File: src/rtl/eth_pkg.sv
// Shared Ethernet/ARP constants and types used by the frame splitter and the
// ARP receive path.
package eth_pkg;

  localparam logic [15:0] ARP_HTYPE_ETH   = 16'h0001;
  localparam logic [15:0] IP_TYPE         = 16'h0800;
  localparam logic [7:0]  ARP_HLEN        = 8'd6;
  localparam logic [7:0]  ARP_PLEN        = 8'd4;
  localparam logic [15:0] ARP_OPER_REQ    = 16'd1;
  localparam logic [15:0] ARP_OPER_REP    = 16'd2;
  localparam logic [7:0]  ARP_BODY_LENGTH = 8'd28;

  typedef enum logic [2:0] {
    IDLE,
    RECV,
    DRAIN,
    CHECK,
    OUT
  } state_arp_rx;

  typedef struct packed {
    logic [15:0] oper;
    logic [47:0] smac;
    logic [31:0] sip;
  } arp_info_t;

endpackage

File: src/rtl/arp_rx_parse_sat_counter.sv
// Saturating up-counter with synchronous clear; holds at all-ones.
module sat_counter #(
  parameter int WIDTH = 16
) (
  input  logic             clk,
  input  logic             rst_n,
  input  logic             inc,
  input  logic             clear,
  output logic [WIDTH-1:0] cnt
);

  logic [WIDTH-1:0] cnt_q;
  logic [WIDTH-1:0] cnt_d;

  always_comb begin
    cnt_d = cnt_q;
    if (clear) begin
      cnt_d = '0;
    end else if (inc && (cnt_q != '1)) begin
      cnt_d = cnt_q + WIDTH'(1);
    end
  end

  always_ff @(posedge clk or negedge rst_n) begin
    if (!rst_n) begin
      cnt_q <= '0;
    end else begin
      cnt_q <= cnt_d;
    end
  end

  assign cnt = cnt_q;

endmodule

File: src/rtl/arp_rx_parse.sv
// ARP body parser: captures the 28-byte ARP body, drops padding, validates
// fixed fields and target IP, and emits one record per accepted frame.
module arp_rx_parse
  import eth_pkg::*;
#(
  parameter logic [31:0] LOCAL_IP  = 32'hC0A8_006E,
  parameter int          CNT_WIDTH = 16
) (
  input  logic                 logic_clk,
  input  logic                 logic_rst_n,
  input  logic [7:0]           arp_rdata_in,
  input  logic                 arp_rvalid_in,
  output logic                 arp_rready_out,
  input  logic                 arp_rlast_in,
  output logic                 arp_info_valid_out,
  input  logic                 arp_info_ready_in,
  output logic [15:0]          arp_info_oper_out,
  output logic [47:0]          arp_info_smac_out,
  output logic [31:0]          arp_info_sip_out,
  output logic [CNT_WIDTH-1:0] arp_ok_cnt_out,
  output logic [CNT_WIDTH-1:0] arp_drop_cnt_out
);

  localparam logic [4:0] LAST_IDX = 5'(ARP_BODY_LENGTH - 8'd1);
  localparam logic [4:0] CNT_SAT  = 5'(ARP_BODY_LENGTH);

  state_arp_rx state_q, state_d;
  logic [4:0]  cnt_q, cnt_d;
  logic [15:0] htype_q, htype_d;
  logic [15:0] ptype_q, ptype_d;
  logic [7:0]  hlen_q, hlen_d;
  logic [7:0]  plen_q, plen_d;
  logic [15:0] oper_q, oper_d;
  logic [47:0] sha_q, sha_d;
  logic [31:0] spa_q, spa_d;
  logic [31:0] tpa_q, tpa_d;
  arp_info_t   info_q, info_d;

  logic       rready;
  logic       hs;
  logic [4:0] cap_idx;
  logic       pass;
  logic       ok_inc;
  logic       drop_inc;

  assign rready  = (state_q == IDLE) || (state_q == RECV) || (state_q == DRAIN);
  assign hs      = arp_rvalid_in && rready;
  assign cap_idx = (state_q == IDLE) ? 5'd0 : cnt_q;

  assign pass = (htype_q == ARP_HTYPE_ETH) && (ptype_q == IP_TYPE) &&
                (hlen_q == ARP_HLEN) && (plen_q == ARP_PLEN) &&
                ((oper_q == ARP_OPER_REQ) || (oper_q == ARP_OPER_REP)) &&
                (tpa_q == LOCAL_IP);

  // Field capture: every field is big-endian, so shifting bytes in from the
  // LSB leaves the first byte in the MSB once the field is complete.
  always_comb begin
    htype_d = htype_q;
    ptype_d = ptype_q;
    hlen_d  = hlen_q;
    plen_d  = plen_q;
    oper_d  = oper_q;
    sha_d   = sha_q;
    spa_d   = spa_q;
    tpa_d   = tpa_q;
    if (hs && ((state_q == IDLE) || (state_q == RECV))) begin
      if (cap_idx <= 5'd1) begin
        htype_d = {htype_q[7:0], arp_rdata_in};
      end else if (cap_idx <= 5'd3) begin
        ptype_d = {ptype_q[7:0], arp_rdata_in};
      end else if (cap_idx == 5'd4) begin
        hlen_d = arp_rdata_in;
      end else if (cap_idx == 5'd5) begin
        plen_d = arp_rdata_in;
      end else if (cap_idx <= 5'd7) begin
        oper_d = {oper_q[7:0], arp_rdata_in};
      end else if (cap_idx <= 5'd13) begin
        sha_d = {sha_q[39:0], arp_rdata_in};
      end else if (cap_idx <= 5'd17) begin
        spa_d = {spa_q[23:0], arp_rdata_in};
      end else if ((cap_idx >= 5'd24) && (cap_idx <= LAST_IDX)) begin
        tpa_d = {tpa_q[23:0], arp_rdata_in};
      end
    end
  end

  always_comb begin
    state_d  = state_q;
    cnt_d    = cnt_q;
    info_d   = info_q;
    ok_inc   = 1'b0;
    drop_inc = 1'b0;
    unique case (state_q)
      IDLE: begin
        if (hs) begin
          if (arp_rlast_in) begin
            drop_inc = 1'b1;
          end else begin
            state_d = RECV;
            cnt_d   = 5'd1;
          end
        end
      end
      RECV: begin
        if (hs) begin
          cnt_d = (cnt_q == CNT_SAT) ? cnt_q : cnt_q + 5'd1;
          if (cnt_q == LAST_IDX) begin
            state_d = arp_rlast_in ? CHECK : DRAIN;
          end else if (arp_rlast_in) begin
            drop_inc = 1'b1;
            state_d  = IDLE;
          end
        end
      end
      DRAIN: begin
        if (hs && arp_rlast_in) begin
          state_d = CHECK;
        end
      end
      CHECK: begin
        if (pass) begin
          info_d.oper = oper_q;
          info_d.smac = sha_q;
          info_d.sip  = spa_q;
          ok_inc      = 1'b1;
          state_d     = OUT;
        end else begin
          drop_inc = 1'b1;
          state_d  = IDLE;
        end
      end
      OUT: begin
        if (arp_info_ready_in) begin
          state_d = IDLE;
        end
      end
      default: state_d = IDLE;
    endcase
  end

  always_ff @(posedge logic_clk or negedge logic_rst_n) begin
    if (!logic_rst_n) begin
      state_q <= IDLE;
      cnt_q   <= '0;
      htype_q <= '0;
      ptype_q <= '0;
      hlen_q  <= '0;
      plen_q  <= '0;
      oper_q  <= '0;
      sha_q   <= '0;
      spa_q   <= '0;
      tpa_q   <= '0;
      info_q  <= '0;
    end else begin
      state_q <= state_d;
      cnt_q   <= cnt_d;
      htype_q <= htype_d;
      ptype_q <= ptype_d;
      hlen_q  <= hlen_d;
      plen_q  <= plen_d;
      oper_q  <= oper_d;
      sha_q   <= sha_d;
      spa_q   <= spa_d;
      tpa_q   <= tpa_d;
      info_q  <= info_d;
    end
  end

  sat_counter #(.WIDTH(CNT_WIDTH)) u_ok_cnt (
    .clk   (logic_clk),
    .rst_n (logic_rst_n),
    .inc   (ok_inc),
    .clear (1'b0),
    .cnt   (arp_ok_cnt_out)
  );

  sat_counter #(.WIDTH(CNT_WIDTH)) u_drop_cnt (
    .clk   (logic_clk),
    .rst_n (logic_rst_n),
    .inc   (drop_inc),
    .clear (1'b0),
    .cnt   (arp_drop_cnt_out)
  );

  assign arp_rready_out     = rready;
  assign arp_info_valid_out = (state_q == OUT);
  assign arp_info_oper_out  = info_q.oper;
  assign arp_info_smac_out  = info_q.smac;
  assign arp_info_sip_out   = info_q.sip;

endmodule

File: config.mk
export PLATFORM = ihp-sg13g2
export DESIGN_NAME = arp_rx_parse
export DESIGN_NICKNAME = d
export VERILOG_FILES = /design/src/rtl/eth_pkg.sv /design/src/rtl/arp_rx_parse_sat_counter.sv /design/src/rtl/arp_rx_parse.sv
export SDC_FILE = /design/constraint.sdc
export NUM_CORES = 1
export LEC_CHECK = 0
export ABC_CLOCK_PERIOD_IN_PS = 1500
export BUFFER_PORTS_ARGS = -buffer_cell sg13g2_buf_2
export CAP_MARGIN = 20
export CORE_UTILIZATION = 55
export CTS_BUF_LIST = sg13g2_buf_8 sg13g2_buf_16
export DETAILED_ROUTE_END_ITERATION = 7
export GPL_ROUTABILITY_DRIVEN = 0
export PLACE_DENSITY = 0.89
export SKIP_LAST_GASP = 1
export SLEW_MARGIN = 30
export SYNTH_ARGS = -nofsm -noshare
export SYNTH_HDL_FRONTEND = slang
export SYNTH_SLANG_ARGS = --single-unit
File: constraint.sdc
create_clock -name logic_clk -period 1.5 [get_ports logic_clk]
set_input_delay 0.3 -clock logic_clk [delete_from_list [all_inputs] [get_ports logic_clk]]
set_output_delay 0.3 -clock logic_clk [all_outputs]
set_load 0.05 [all_outputs]
# == After elaboration in Yosys (flattened, before gate mapping) ==
# Cells that the tools add are included.
# op_classes
add_sub_neg,3
multipliers,0
n_div,0
n_lt_le_gt_ge,7
eq_ne,24
shifts,0
mux,24
bitwise_logic,7
reduce_logical,27
# op_table
cell,count
$add 16x1->16 const B,2
$eq 16x1->1 const B,2
$eq 32x32->1 const B,1
$ne 16x16->1 const B,2
$mux 5,5
$mux 3,8
$eq 16x12->1 const B,1
$eq 16x2->1 const B,1
$eq 8x3->1 const B,2
$pmux 3 s5,1
$reduce_and 6->1,2
$logic_and 1x1->1,11
$eq 5x3->1 const B,2
$eq 5x5->1 const B,2
$le 5x5->1 const B,2
$pmux 5 s2,1
$reduce_and 5->1,2
$reduce_and 9->1,1
$mux 1,8
$ne 2x2->1 const B,4
$reduce_and 8->1,1
$not 1->1,7
$reduce_and 7->1,1
$eq 3x2->1 const B,2
other kinds (17),21
# word_totals
regBits,312
latch_bits,0
mem_bits_rw,0
romBits,0
input_bits,13
output_inout_bits,130
memories,0

# == Longest topological paths before layout ==
# Gate-level depths: netlist (run 1).
# depth
word_depth,9
mapped_depth,11
depth_no_buf,7

# == Hierarchy ==
# A second synthesis (run 1) with hierarchy kept.
# unflattened
cells_unflattened,925
hier_area_um2,23616.2
# modules_own_cells
mod,instances,cells_each,area_each_um2,seq_area_each_um2
arp_rx_parse,1,747,20684.1,13716.9
sat_counter,2,89,1466.0,783.8

# == Worst setup path after synthesis (run 1) ==
# Ideal clock, no wire load.
# synth_timing
kind,reg2reg
start,"register u_ok_cnt.cnt_q[0], in the netlist u_ok_cnt.cnt[0]"
end,"register u_ok_cnt.cnt_q[0], in the netlist u_ok_cnt.cnt[0]"
arrival_ns,1.430
required_ns,1.368
path_slack_ns,-0.062
stages_incl_launch_ff,10
n_path_buf,2
period_less_slack_ns,1.562
cell_sequence,dfrbpq_1 > and4_1 > and4_1 > and2_1 > and2_1 > buf_8 > nand4_1 > buf_2 > and2_1 > xor2_1
# synth_via
elab_chain_len,2
# synth_lines
element,line_no,rtl
from (decl),arp_rx_parse_sat_counter.sv:12,logic [WIDTH-1:0] cnt_q;
from (signal assigned),arp_rx_parse_sat_counter.sv:28,cnt_q <= cnt_d;
branches (longest 2 deep; another with $add 16x1->16),--,
# Parallel ways; which one is timed is not known.
# A chain may end at the register's enable or synchronous reset.

# == Final worst setup path (run 1) ==
# layout_timing
start,register ptype_q[12]
end,"register info_q, in the netlist arp_info_sip_out[12]"
# layout_via
elab_chain_len,7
# layout_lines
element,line_no,rtl
from (decl),arp_rx_parse.sv:30,"logic [15:0] ptype_q, ptype_d;"
from (signal assigned),arp_rx_parse.sv:158,ptype_q <= ptype_d;
$eq 16x12->1,arp_rx_parse.sv:50,assign pass = (htype_q == ARP_HTYPE_ETH) && (ptype_q == IP_TYPE) &&
$logic_and 1x1->1 (2 in a row),arp_rx_parse.sv:50,
$logic_and 1x1->1 (2 in a row),arp_rx_parse.sv:51,(hlen_q == ARP_HLEN) && (plen_q == ARP_PLEN) &&
$logic_and 1x1->1,arp_rx_parse.sv:52,((oper_q == ARP_OPER_REQ) || (oper_q == ARP_OPER_REP)) &&
$reduce_and 2->1 (no source line),--,
to (signal assigned),arp_rx_parse.sv:165,info_q <= info_d;
to (decl),arp_rx_parse.sv:37,"arp_info_t info_q, info_d;"
# Every way passes these cells.

==> flow_metrics.env, run 1 <==
export IMPL_synth_seq_cells=312
export IMPL_maxCapViolCount=0
export IMPL_clkSlewWorstSetupHoldPaths_ps=30
export IMPL_port_buffers=142
export IMPL_yosys_top_cells_area="dfrbpq_1, mux2_1, nor4_1"
export IMPL_combPwrFrac_pct=11.8
export IMPL_synthesis_nets=909
export IMPL_tightest_slew_ps=250
export IMPL_fmax_mhz=569
export IMPL_irDropWorstVdd_mv=7.72
export IMPL_wl_metal2_um=25100
export IMPL_n_fill_cell=1624
export IMPL_cts_sinks=312
export IMPL_initial_core_util_pct=55.8
export IMPL_die_w_um=242
export IMPL_synth_cell_types=32
export IMPL_drt_iter0_markers=464
export IMPL_clkPwrFrac_pct=27.8
export IMPL_synth_seq_area_share_pct=65.2
export IMPL_syn_to_final_growth_pct=22.3
export IMPL_critPathMaxFanout=8
export IMPL_synth_top_area_share_pct=65.2
export IMPL_grt_usage_pct=9.68
export IMPL_fin_crit_ps=1760
export IMPL_netlist_area_mm2=0.0235
export IMPL_drv_slew=0
export IMPL_hold_path_depth=3
export IMPL_path_delay_family="simple AND/OR/NAND/NOR gates"
export IMPL_leakage_nw=1110
export IMPL_yosysWarnings=1
export IMPL_synthCells=896
export IMPL_htree_levels=3
export IMPL_post_place_ws_ps=-110
export IMPL_dpl_hpwl_um=30000
export IMPL_drv_fanout=0
export IMPL_critPathKind="reg2reg"
export IMPL_grt_max_degree=9
export IMPL_route_detailed_drc=0
export IMPL_drt_wirelength_per_cell_um=36.3
export IMPL_avgSynthCellArea_um2=26.2
export IMPL_synth_top_area_cell="dfrbpq_1"
export IMPL_insertedDiodeCount=0
export IMPL_grt_overflow_total=0
export IMPL_finClkSkew_ps=5.99
export IMPL_viasPerCell=6.88
export IMPL_placementRows=54
export IMPL_grt_pass1_vias=8650
export IMPL_worst_slew_margin_rel_pct=90.0
export IMPL_final_area_mm2=0.0287
export IMPL_antenna_found_initial=0
export IMPL_hp_class="in2reg"
export IMPL_n_tap_cell=0
export IMPL_wl_um=44900
export IMPL_cts_tree="done"
export IMPL_dr_pass1_iters=5
export IMPL_finalHoldViolations=0
export IMPL_dieArea_mm2=0.0583
export IMPL_violations="setup timing"
export IMPL_startpoint_type="register"
export IMPL_crit_top_cell="buf_8"
export IMPL_cp_depth=10
export IMPL_r2r_cells=10
export IMPL_core_area_mm2=0.0420
export IMPL_synth_ff_type="dfrbpq_1"
export IMPL_sw_frac_of_total_pct=19.1
export IMPL_critPathSlowestCell="or4_1"
export IMPL_powerDensity_mw_per_mm2=828
export IMPL_critPathMaxStageDelay_ps=230
export IMPL_routed_wl_metal3_um=18000
export IMPL_root_buffer="buf_8"
export IMPL_worstSkewPairLatency_ps=300
export IMPL_arrival_ps=1940
export IMPL_die_h_um=242
export IMPL_setup_ws_ps=-256
export IMPL_ant_nets=0
export IMPL_grt_pass1_wl_um=65600
export IMPL_power_switching_w=0.00454
export IMPL_internal_power_w=0.0192
export IMPL_crit_path_cell_trace="or4_1 -> nor4_2 -> and4_1 -> nand4_1 -> buf_2 -> nor2_2 -> buf_8 -> buf_1 -> buf_8 -> mux2_1"
export IMPL_rsz0062_at_grt="yes"
export IMPL_post_route_period_util_pct=117
export IMPL_nets=1251
export IMPL_dpl_cell_area_mm2=0.0259
export IMPL_cts_buffers=48
export IMPL_seqPwrFrac_pct=60.4
export IMPL_path_buf_inv=4
export IMPL_layout_drive_gt1_share_pct=25.8
export IMPL_clock_path_buffers=3
export IMPL_end_kind="register"
export IMPL_dr_wl_metal4_um=1800
export IMPL_io_pins=143
export IMPL_crit_required_ps=1680
export IMPL_finalSetupViolCount=122
export IMPL_p_total_w=0.0238
export IMPL_dr_total_vias=8506
export IMPL_status="finished with violations"
[cells by family after synthesis]
group,after synthesis,synth area share (%)
xor gates and xnor gates,28,1.73
DFF,312,65.2
AOI/OAI and AO/OA,33,1.34
muxes,256,19.8
and+or+nand+nor,195,8.44
buffers and inverters,72,3.53
[cell usage in the layout, fill, tap and decap left out, drive strengths merged]
| cell | instances |
|---|---|
| a21oi | 13 |
| nand3 | 13 |
| nor4 | 37 |
| nand2 | 24 |
| or3 | 3 |
| o21ai | 15 |
| and4 | 6 |
| nor2 | 17 |
| xor2 | 9 |
| and2 | 13 |
| a21o | 3 |
| buf | 395 |
| nand4 | 26 |
| nor2b | 17 |
| inv | 18 |
| or4 | 2 |
| xnor2 | 19 |
| nand2b | 8 |
| dfrbpq | 312 |
| a22oi | 2 |
| and3 | 2 |
| or2 | 5 |
| mux2 | 256 |
| nor3 | 22 |
[through the flow]
stage / utilization (%) / std cells / hold slack, ps / setup TNS [ps]
after floorplan: - / 896 / 274 / 0
after global placement: 61.7 / 1167 / 264 / -2380
after detailed placement: 61.7 / 1169 / 264 / -6510
after CTS: 67.6 / 1226 / 199 / -12540
after global routing: 68.3 / 1237 / 190 / -31660
final: 68.3 / 1237 / 224 / -22660
[layout make-up]
class	count	area (um2)	share of cell area (%)
inverter	18	98.0	0.341
multi-input combinational	512	7460	26.0
clock buffer	49	2030	7.06
sequential	312	15300	53.3
timing repair buffer	346	3810	13.3
[routing by layer]
layer   vias to the layer above  track usage [%]  part of all wire (%)
Metal4                        2            0.428                   4.0
Metal2                     4093             25.7                    56
Metal1                     4160                -                     -
Metal5                        -                0                 0.056
Metal3                      251             13.9                    40
[path summary, 6_finish.rpt]
path | start | end | slack (ps)
worst max-delay path | ptype_q[12]$_DFFE_PN0P_ | arp_info_sip_out[12]$_DFFE_PN0P_ | -260
worst min-delay path | arp_info_ready_in | state_q[2]$_DFFE_PN0P_ | 220
worst max register to register | ptype_q[12]$_DFFE_PN0P_ | arp_info_sip_out[12]$_DFFE_PN0P_ | -260
worst min register to register | arp_info_oper_out[2]$_DFFE_PN0P_ | arp_info_oper_out[2]$_DFFE_PN0P_ | 270
max in group asynchronous | logic_rst_n | tpa_q[16]$_DFFE_PN0P_ | 560
min in group asynchronous | logic_rst_n | u_drop_cnt.cnt[7]$_DFFE_PN0P_ | 290
[cells in the mapped netlist (5+ instances only)]
master    count
xnor2_1      19
and4_1        6
and2_1       13
nor3_1       18
nand4_1      26
or2_1         5
nor2b_1      17
xor2_1        9
nor4_2        6
mux2_1      256
nor2_1       14
inv_1        18
a21oi_1      13
nand3_1      13
buf_8        14
buf_2        23
buf_1        12
nand2_1      23
o21ai_1      15
nand2b_1      8
nor4_1       31
dfrbpq_1    312
[repair_timing]
| action | in CTS | in global routing |
|---|---|---|
| setup endpoints to repair | 123 | 143 |
| pin swaps | 14 | 11 |
| resized for setup | 36 | 37 |
| hold buffers | 0 | 0 |
| setup buffers | 8 | 16 |
| endpoints found under the hold margin | 0 | 0 |
[worst reg2reg max path: stages (launching register included)]
cell      delay (ps)
dfrbpq_2         180
or4_1            230
nor4_2           150
and4_1           220
nand4_1          140
buf_2            120
nor2_2           100
buf_8            130
buf_1            110
buf_8            100
mux2_1           170
[state kept, by name (all words and copies together), names as in the netlist]
signal             count
tpa_q                 32
spa_q                 32
oper_q                16
u_ok_cnt.cnt          16
ptype_q               16
arp_info_sip_out      32
state_q                3
u_drop_cnt.cnt        16
arp_info_smac_out     48
cnt_q                  5
arp_info_oper_out     16
hlen_q                 8
htype_q               16
plen_q                 8
sha_q                 48
[power groups by stage]
stage / registers [W] / clock network [W] / logic, W
finish: 0.0144 / 0.00661 / 0.00281
global route: 0.0145 / 0.00691 / 0.00303
CTS: 0.0143 / 0.00661 / 0.00271
detailed placement: 0.0143 / 0 / 0.00265
global placement: 0.0143 / 0 / 0.00255
floorplan: 0.0142 / 0 / 0.00170
Note: power is estimated with default switching activity, not from simulation.
==> run 2, diff against run 1 <==
- ABC_AREA: not set -> 1
- PLACE_DENSITY: 0.89 -> 0.88
- REMOVE_ABC_BUFFERS: not set -> 1
- SYNTH_HIERARCHICAL: not set -> 1
==> flow_metrics.env, run 2 <==
export IMPL_htree_levels=3
export IMPL_grt_overflow_total=0
export IMPL_final_cells=1843
export IMPL_powerDensity_mw_per_mm2=750
export IMPL_fin_tns_setup_ps=-1220
export IMPL_worstSkewPairLatency_ps=300
export IMPL_post_place_ws_ps=-66.6
export IMPL_final_common_cell="nand2_1"
export IMPL_critPathMaxStageDelay_ps=190
export IMPL_initial_core_util_pct=55.7
export IMPL_ant_nets=0
export IMPL_synth_common_cells="nand2_1, dfrbpq_1, nor2_1"
export IMPL_leakage_nw=1170
export IMPL_dr_total_vias=11600
export IMPL_finalHoldViolations=0
export IMPL_violations="setup timing"
export IMPL_cts_buffers=48
export IMPL_fin_crit_ps=1620
export IMPL_synth_top_area_cell="dfrbpq_1"
export IMPL_grt_usage_pct=10.1
export IMPL_syn_to_final_growth_pct=21.2
export IMPL_hp_class="in2reg"
export IMPL_layout_common_cells="nand2_1, dfrbpq_1, buf_2"
export IMPL_netlist_area_mm2=0.0251
export IMPL_grt_max_degree=18
export IMPL_ctsHoldBuffers=0
export IMPL_dpl_hpwl_um=34700
export IMPL_dr_pass1_iters=5
export IMPL_wl_um=49900
export IMPL_n_fill_cell=1919
export IMPL_fmax_mhz=616
export IMPL_worst_slew_margin_rel_pct=85.9
export IMPL_rsz0062_at_grt="yes"
export IMPL_r2r_cells=12
export IMPL_crit_top_cell="nor3_2"
export IMPL_drv_slew=0
export IMPL_synth_top_area_share_pct=60.8
export IMPL_io_pins=143
export IMPL_nets=1857
export IMPL_cts_tree="done"
export IMPL_critPathMaxFanout=6
export IMPL_status="finished with violations"
export IMPL_end_kind="register"
export IMPL_synth_seq_cells=312
export IMPL_place_inst=1767
export IMPL_yosysWarnings=5
export IMPL_antenna_found_initial=0
export IMPL_critPathKind="reg2reg"
export IMPL_synth_ff_type="dfrbpq_1"
export IMPL_maxCapViolCount=0
export IMPL_p_total_w=0.0229
export IMPL_grt_pass1_vias=11200
export IMPL_core_area_mm2=0.0451
export IMPL_port_buffers=142
export IMPL_route_detailed_drc=0
export IMPL_hold_path_depth=3
export IMPL_die_h_um=249
export IMPL_n_tap_cell=0
export IMPL_crit_path_cell_trace="nand2_2 -> nor3_2 -> nand4_1 -> nor3_2 -> nand4_1 -> nor3_2 -> nand3_1 -> nand2_2 -> buf_2 -> buf_8 -> nand3_1 -> nand2_1"
export IMPL_grt_pass1_wl_um=76000
export IMPL_critPathSlowestCell="dfrbpq_2"
export IMPL_insertedDiodeCount=0
export IMPL_startpoint_type="register"
export IMPL_viasPerCell=6.28
export IMPL_dieArea_mm2=0.0619
export IMPL_arrival_ps=1810
export IMPL_clkSlewWorstSetupHoldPaths_ps=30
export IMPL_finalSetupViolCount=16
export IMPL_yosys_top_cells_area="dfrbpq_1, nand2_1, nand3_1"
export IMPL_clock_path_buffers=3
export IMPL_finClkSkew_ps=8.68
export IMPL_crit_required_ps=1690
export IMPL_die_w_um=249
export IMPL_placementRows=56
export IMPL_drt_iter0_markers=727
export IMPL_synth_seq_area_share_pct=60.8
export IMPL_synth_cell_types=28
export IMPL_irDropWorstVdd_mv=9.97
export IMPL_tightest_slew_ps=353
export IMPL_yosys_cell_count_top_type="nand2_1"
export IMPL_drt_wirelength_per_cell_um=27.1
export IMPL_root_buffer="buf_8"
export IMPL_avgSynthCellArea_um2=16.9
export IMPL_layout_drive_gt1_share_pct=24.2
export IMPL_post_route_period_util_pct=108
export IMPL_synthCells=1489
export IMPL_drv_fanout=0
export IMPL_setup_ws_ps=-123
export IMPL_cts_sinks=312
-- run 2: worst paths after layout --
check | startpoint | end | slack (ps)
setup / recovery | u_ok_cnt/cnt[0]$_DFFE_PN0P_ | u_ok_cnt/cnt[1]$_DFFE_PN0P_ | -120
hold reg to reg | arp_info_oper_out[7]$_DFFE_PN0P_ | arp_info_oper_out[7]$_DFFE_PN0P_ | 270
max in group asynchronous | logic_rst_n | arp_info_sip_out[4]$_DFFE_PN0P_ | 620
setup reg to reg | u_ok_cnt/cnt[0]$_DFFE_PN0P_ | u_ok_cnt/cnt[1]$_DFFE_PN0P_ | -120
hold / removal | arp_rdata_in[3] | htype_q[3]$_DFFE_PN0P_ | 170
min in group asynchronous | logic_rst_n | arp_info_oper_out[12]$_DFFE_PN0P_ | 310
-- run 2: report_power, final --
| group | internal (W) | switching, W |
|---|---|---|
| Combinational | 0.000928 | 0.00136 |
| Sequential | 0.0133 | 0.000712 |
| Clock | 0.00430 | 0.00230 |
| Total | 0.0185 | 0.00437 |
-- run 2: timing repair --
action                     in CTS  in global routing
setup buffers                   6                 22
pin swaps                       3                 26
resized for setup               8                146
setup endpoints to repair     111                190
-- run 2: worst max-delay path: cells and delay by family (launching register included) --
| kind | cells | cell delay, ps |
|---|---|---|
| buffers and inverters | 2 | 180 |
| DFF | 1 | 190 |
| and+or+nand+nor | 10 | 1140 |
-- run 2: logic make-up after synthesis --
logic type / share of synthesized area (%)
other: 0.0289
flip-flops: 60.8
multiplexers: 3.03
AND/OR/NAND/NOR: 24.5
AO/OA/AOI/OAI: 5.66
buffers and inverters: 6.01
-- run 2: final cells by class --
class | instances | area (um2) | share of cell area [%]
clock buffers | 49 | 2030 | 6.65
inverters | 138 | 769 | 2.52
multi-input cells | 964 | 8660 | 28.4
flip-flops and latches | 312 | 15300 | 50.2
tie cells | 2 | 14.5 | 0.0476
repair buffers | 378 | 3690 | 12.1
-- run 2: metrics by stage --
step	hold WS (ps)	utilization (%)	instance area, um2
3_3_place_gp	265	61.3	27700
3_5_place_dp	266	61.3	27700
5_1_grt	151	67.5	30500
4_1_cts	158	66.0	29800
6_report	174	67.5	30500
2_1_floorplan	268	-	24400
-- run 2: routing by layer --
layer / vias up / part of all wire (%) / wire length, um / global-route usage (%)
Metal5: - / 0 / 0 / 0
Metal4: 0 / 4.8 / 2410 / 0.260
Metal2: 5372 / 55 / 27600 / 27.2
Metal3: 442 / 40 / 19900 / 14.5
Metal1: 5752 / - / - / -
==> run 3, diff against run 2 <==
- CORE_UTILIZATION: 55 -> 56
- PLACE_DENSITY: 0.88 -> 0.89
- SETUP_SLACK_MARGIN: not set -> 0.2
==> flow_metrics.env, run 3 (same netlist as run 2, synthesis figures left out) <==
export IMPL_status="finished with violations"
export IMPL_violations="setup timing"
export IMPL_drv_slew=0
export IMPL_hp_class="in2reg"
export IMPL_layout_common_cells="dfrbpq_1, nand2_1, nand2_2"
export IMPL_crit_required_ps=1680
export IMPL_die_h_um=247
export IMPL_drt_iter0_markers=2107
export IMPL_route_detailed_drc=0
export IMPL_r2r_start="u_ok_cnt/cnt[2]$_DFFE_PN0P_"
export IMPL_insertedDiodeCount=0
export IMPL_hold_path_depth=3
export IMPL_p_total_w=0.0245
export IMPL_maxCapViolCount=0
export IMPL_grt_max_degree=18
export IMPL_rsz0062_at_grt="yes"
export IMPL_placementRows=55
export IMPL_nets=1984
export IMPL_powerDensity_mw_per_mm2=688
export IMPL_dpl_hpwl_um=35400
export IMPL_worstSkewPairLatency_ps=320
export IMPL_r2r_cells=12
export IMPL_io_pins=143
export IMPL_critPathMaxFanout=6
export IMPL_ant_nets=0
export IMPL_startpoint_type="register"
export IMPL_drv_fanout=0
export IMPL_setup_ws_ps=-417
export IMPL_hold_end="htype_q[6]$_DFFE_PN0P_"
export IMPL_dr_total_vias=14900
export IMPL_critPathKind="reg2reg"
export IMPL_antenna_found_initial=0
export IMPL_grt_usage_pct=12.2
export IMPL_hp_start="arp_rdata_in[6]"
export IMPL_cts_sinks=312
export IMPL_port_buffers=142
export IMPL_end_kind="register"
export IMPL_place_inst=1779
export IMPL_grt_pass1_wl_um=88700
export IMPL_worst_slew_margin_rel_pct=85.3
export IMPL_finClkSkew_ps=18.7
export IMPL_clock_path_buffers=3
export IMPL_finalSetupViolCount=255
export IMPL_clkSlewWorstSetupHoldPaths_ps=30
export IMPL_grt_pass1_vias=12100
export IMPL_dr_pass1_iters=5
export IMPL_ctsHoldBuffers=0
export IMPL_finalHoldViolations=0
export IMPL_dieArea_mm2=0.0610
export IMPL_final_area_mm2=0.0356
export IMPL_hold_slack_ps=156
export IMPL_multi_input_area_mm2=0.00955
export IMPL_dpl_cell_area_mm2=0.0277
export IMPL_fmax_mhz=522
export IMPL_r2r_setup_slack_ps=-420
export IMPL_r2r_end="u_ok_cnt/cnt[7]$_DFFE_PN0P_"
export IMPL_cts_buffers=48
export IMPL_root_buffer="buf_8"
export IMPL_grt_overflow_total=0
export IMPL_n_fill_cell=1053
export IMPL_viasPerCell=7.57
export IMPL_final_common_cell="dfrbpq_1"
export IMPL_arrival_ps=2090
export IMPL_fin_crit_ps=1920
export IMPL_irDropWorstVdd_mv=11.2
export IMPL_drt_wirelength_per_cell_um=41.6
export IMPL_initial_core_util_pct=57.3
export IMPL_wl_um=82000
export IMPL_syn_to_final_growth_pct=41.8
export IMPL_final_cells=1970
export IMPL_htree_levels=3
export IMPL_tightest_slew_ps=369
export IMPL_layout_drive_gt1_share_pct=39.5
export IMPL_die_w_um=247
export IMPL_seq_area_mm2=0.0153
export IMPL_cts_tree="done"
export IMPL_n_tap_cell=0
export IMPL_post_route_period_util_pct=128
export IMPL_core_area_mm2=0.0439
export IMPL_leakage_nw=984
[run 3: changes by cell type in the layout (fill, tap and decap cells not counted), moves of 25 or more]
cell and delta:
buf_16 +66, nor2_1 -46, a21oi_1 -28, buf_1 +41, nand2_2 +136, a21oi_2 +28, buf_4 -25, nor2_2 +46
nand2_1 -136, buf_8 +60
[run 3: worst max-delay path by stage]
stage	slack [ps]	from	endpoint
detailed placement	-90	tpa_q[0]$_DFFE_PN0P_	arp_info_sip_out[11]$_DFFE_PN0P_
global placement	50	ptype_q[4]$_DFFE_PN0P_	u_drop_cnt/cnt[5]$_DFFE_PN0P_
finish	-420	u_ok_cnt/cnt[2]$_DFFE_PN0P_	u_ok_cnt/cnt[7]$_DFFE_PN0P_
CTS	-50	u_ok_cnt/cnt[0]$_DFFE_PN0P_	u_ok_cnt/cnt[2]$_DFFE_PN0P_
global route	-500	u_ok_cnt/cnt[0]$_DFFE_PN0P_	u_ok_cnt/cnt[7]$_DFFE_PN0P_
floorplan	-4500	state_q[0]$_DFFE_PN0P_	arp_info_oper_out[10]$_DFFE_PN0P_
[run 3: metrics by stage]
step                      setup TNS (ps)  setup slack [ps]  util, %
after floorplan                  -525900             -4500        -
after global placement                 0              53.4     63.1
after detailed placement           -2180             -93.2     63.2
after CTS                           -539             -53.8     72.0
after global routing              -46290              -500     81.2
final                             -34010              -417     81.2
[run 3: cell type report]
| type | instances | area share [%] |
|---|---|---|
| sequential | 312 | 43.0 |
| multi-input combinational | 964 | 26.8 |
| timing repair buffer | 505 | 22.2 |
| clock buffer | 49 | 5.69 |
| inverter | 138 | 2.29 |
| tie | 2 | 0.0407 |
[run 3: report_power, final]
group / switching (W) / internal, W / total (W)
sequential: 0.000944 / 0.0133 / 0.0142
clock: 0.00263 / 0.00431 / 0.00694
combinational: 0.00200 / 0.00136 / 0.00336
[run 3: metal layers]
metal	wire [um]	GRT usage (%)	vias to the layer above
Metal4	14100	0.849	67
Metal5	230	0.0510	-
Metal2	39500	33.7	7130
Metal3	28100	16.2	1697
Metal1	-	-	6011
[run 3: worst max-delay path: stages, from the launching register on]
cell,delay [ps]
dfrbpq_2,200
inv_1,70
nor3_2,130
nand4_1,200
nor3_2,160
nand4_1,230
nor3_2,140
nand3_1,160
nand2_2,100
nand2_2,150
buf_8,130
nand2_2,40
nand2_1,70
[run 3: repair_timing]
action / 4_1_cts / 5_1_grt
resized for setup: 250 / 449
pin swaps: 72 / 90
endpoints found under the setup margin: 269 / 299
setup buffers: 71 / 71
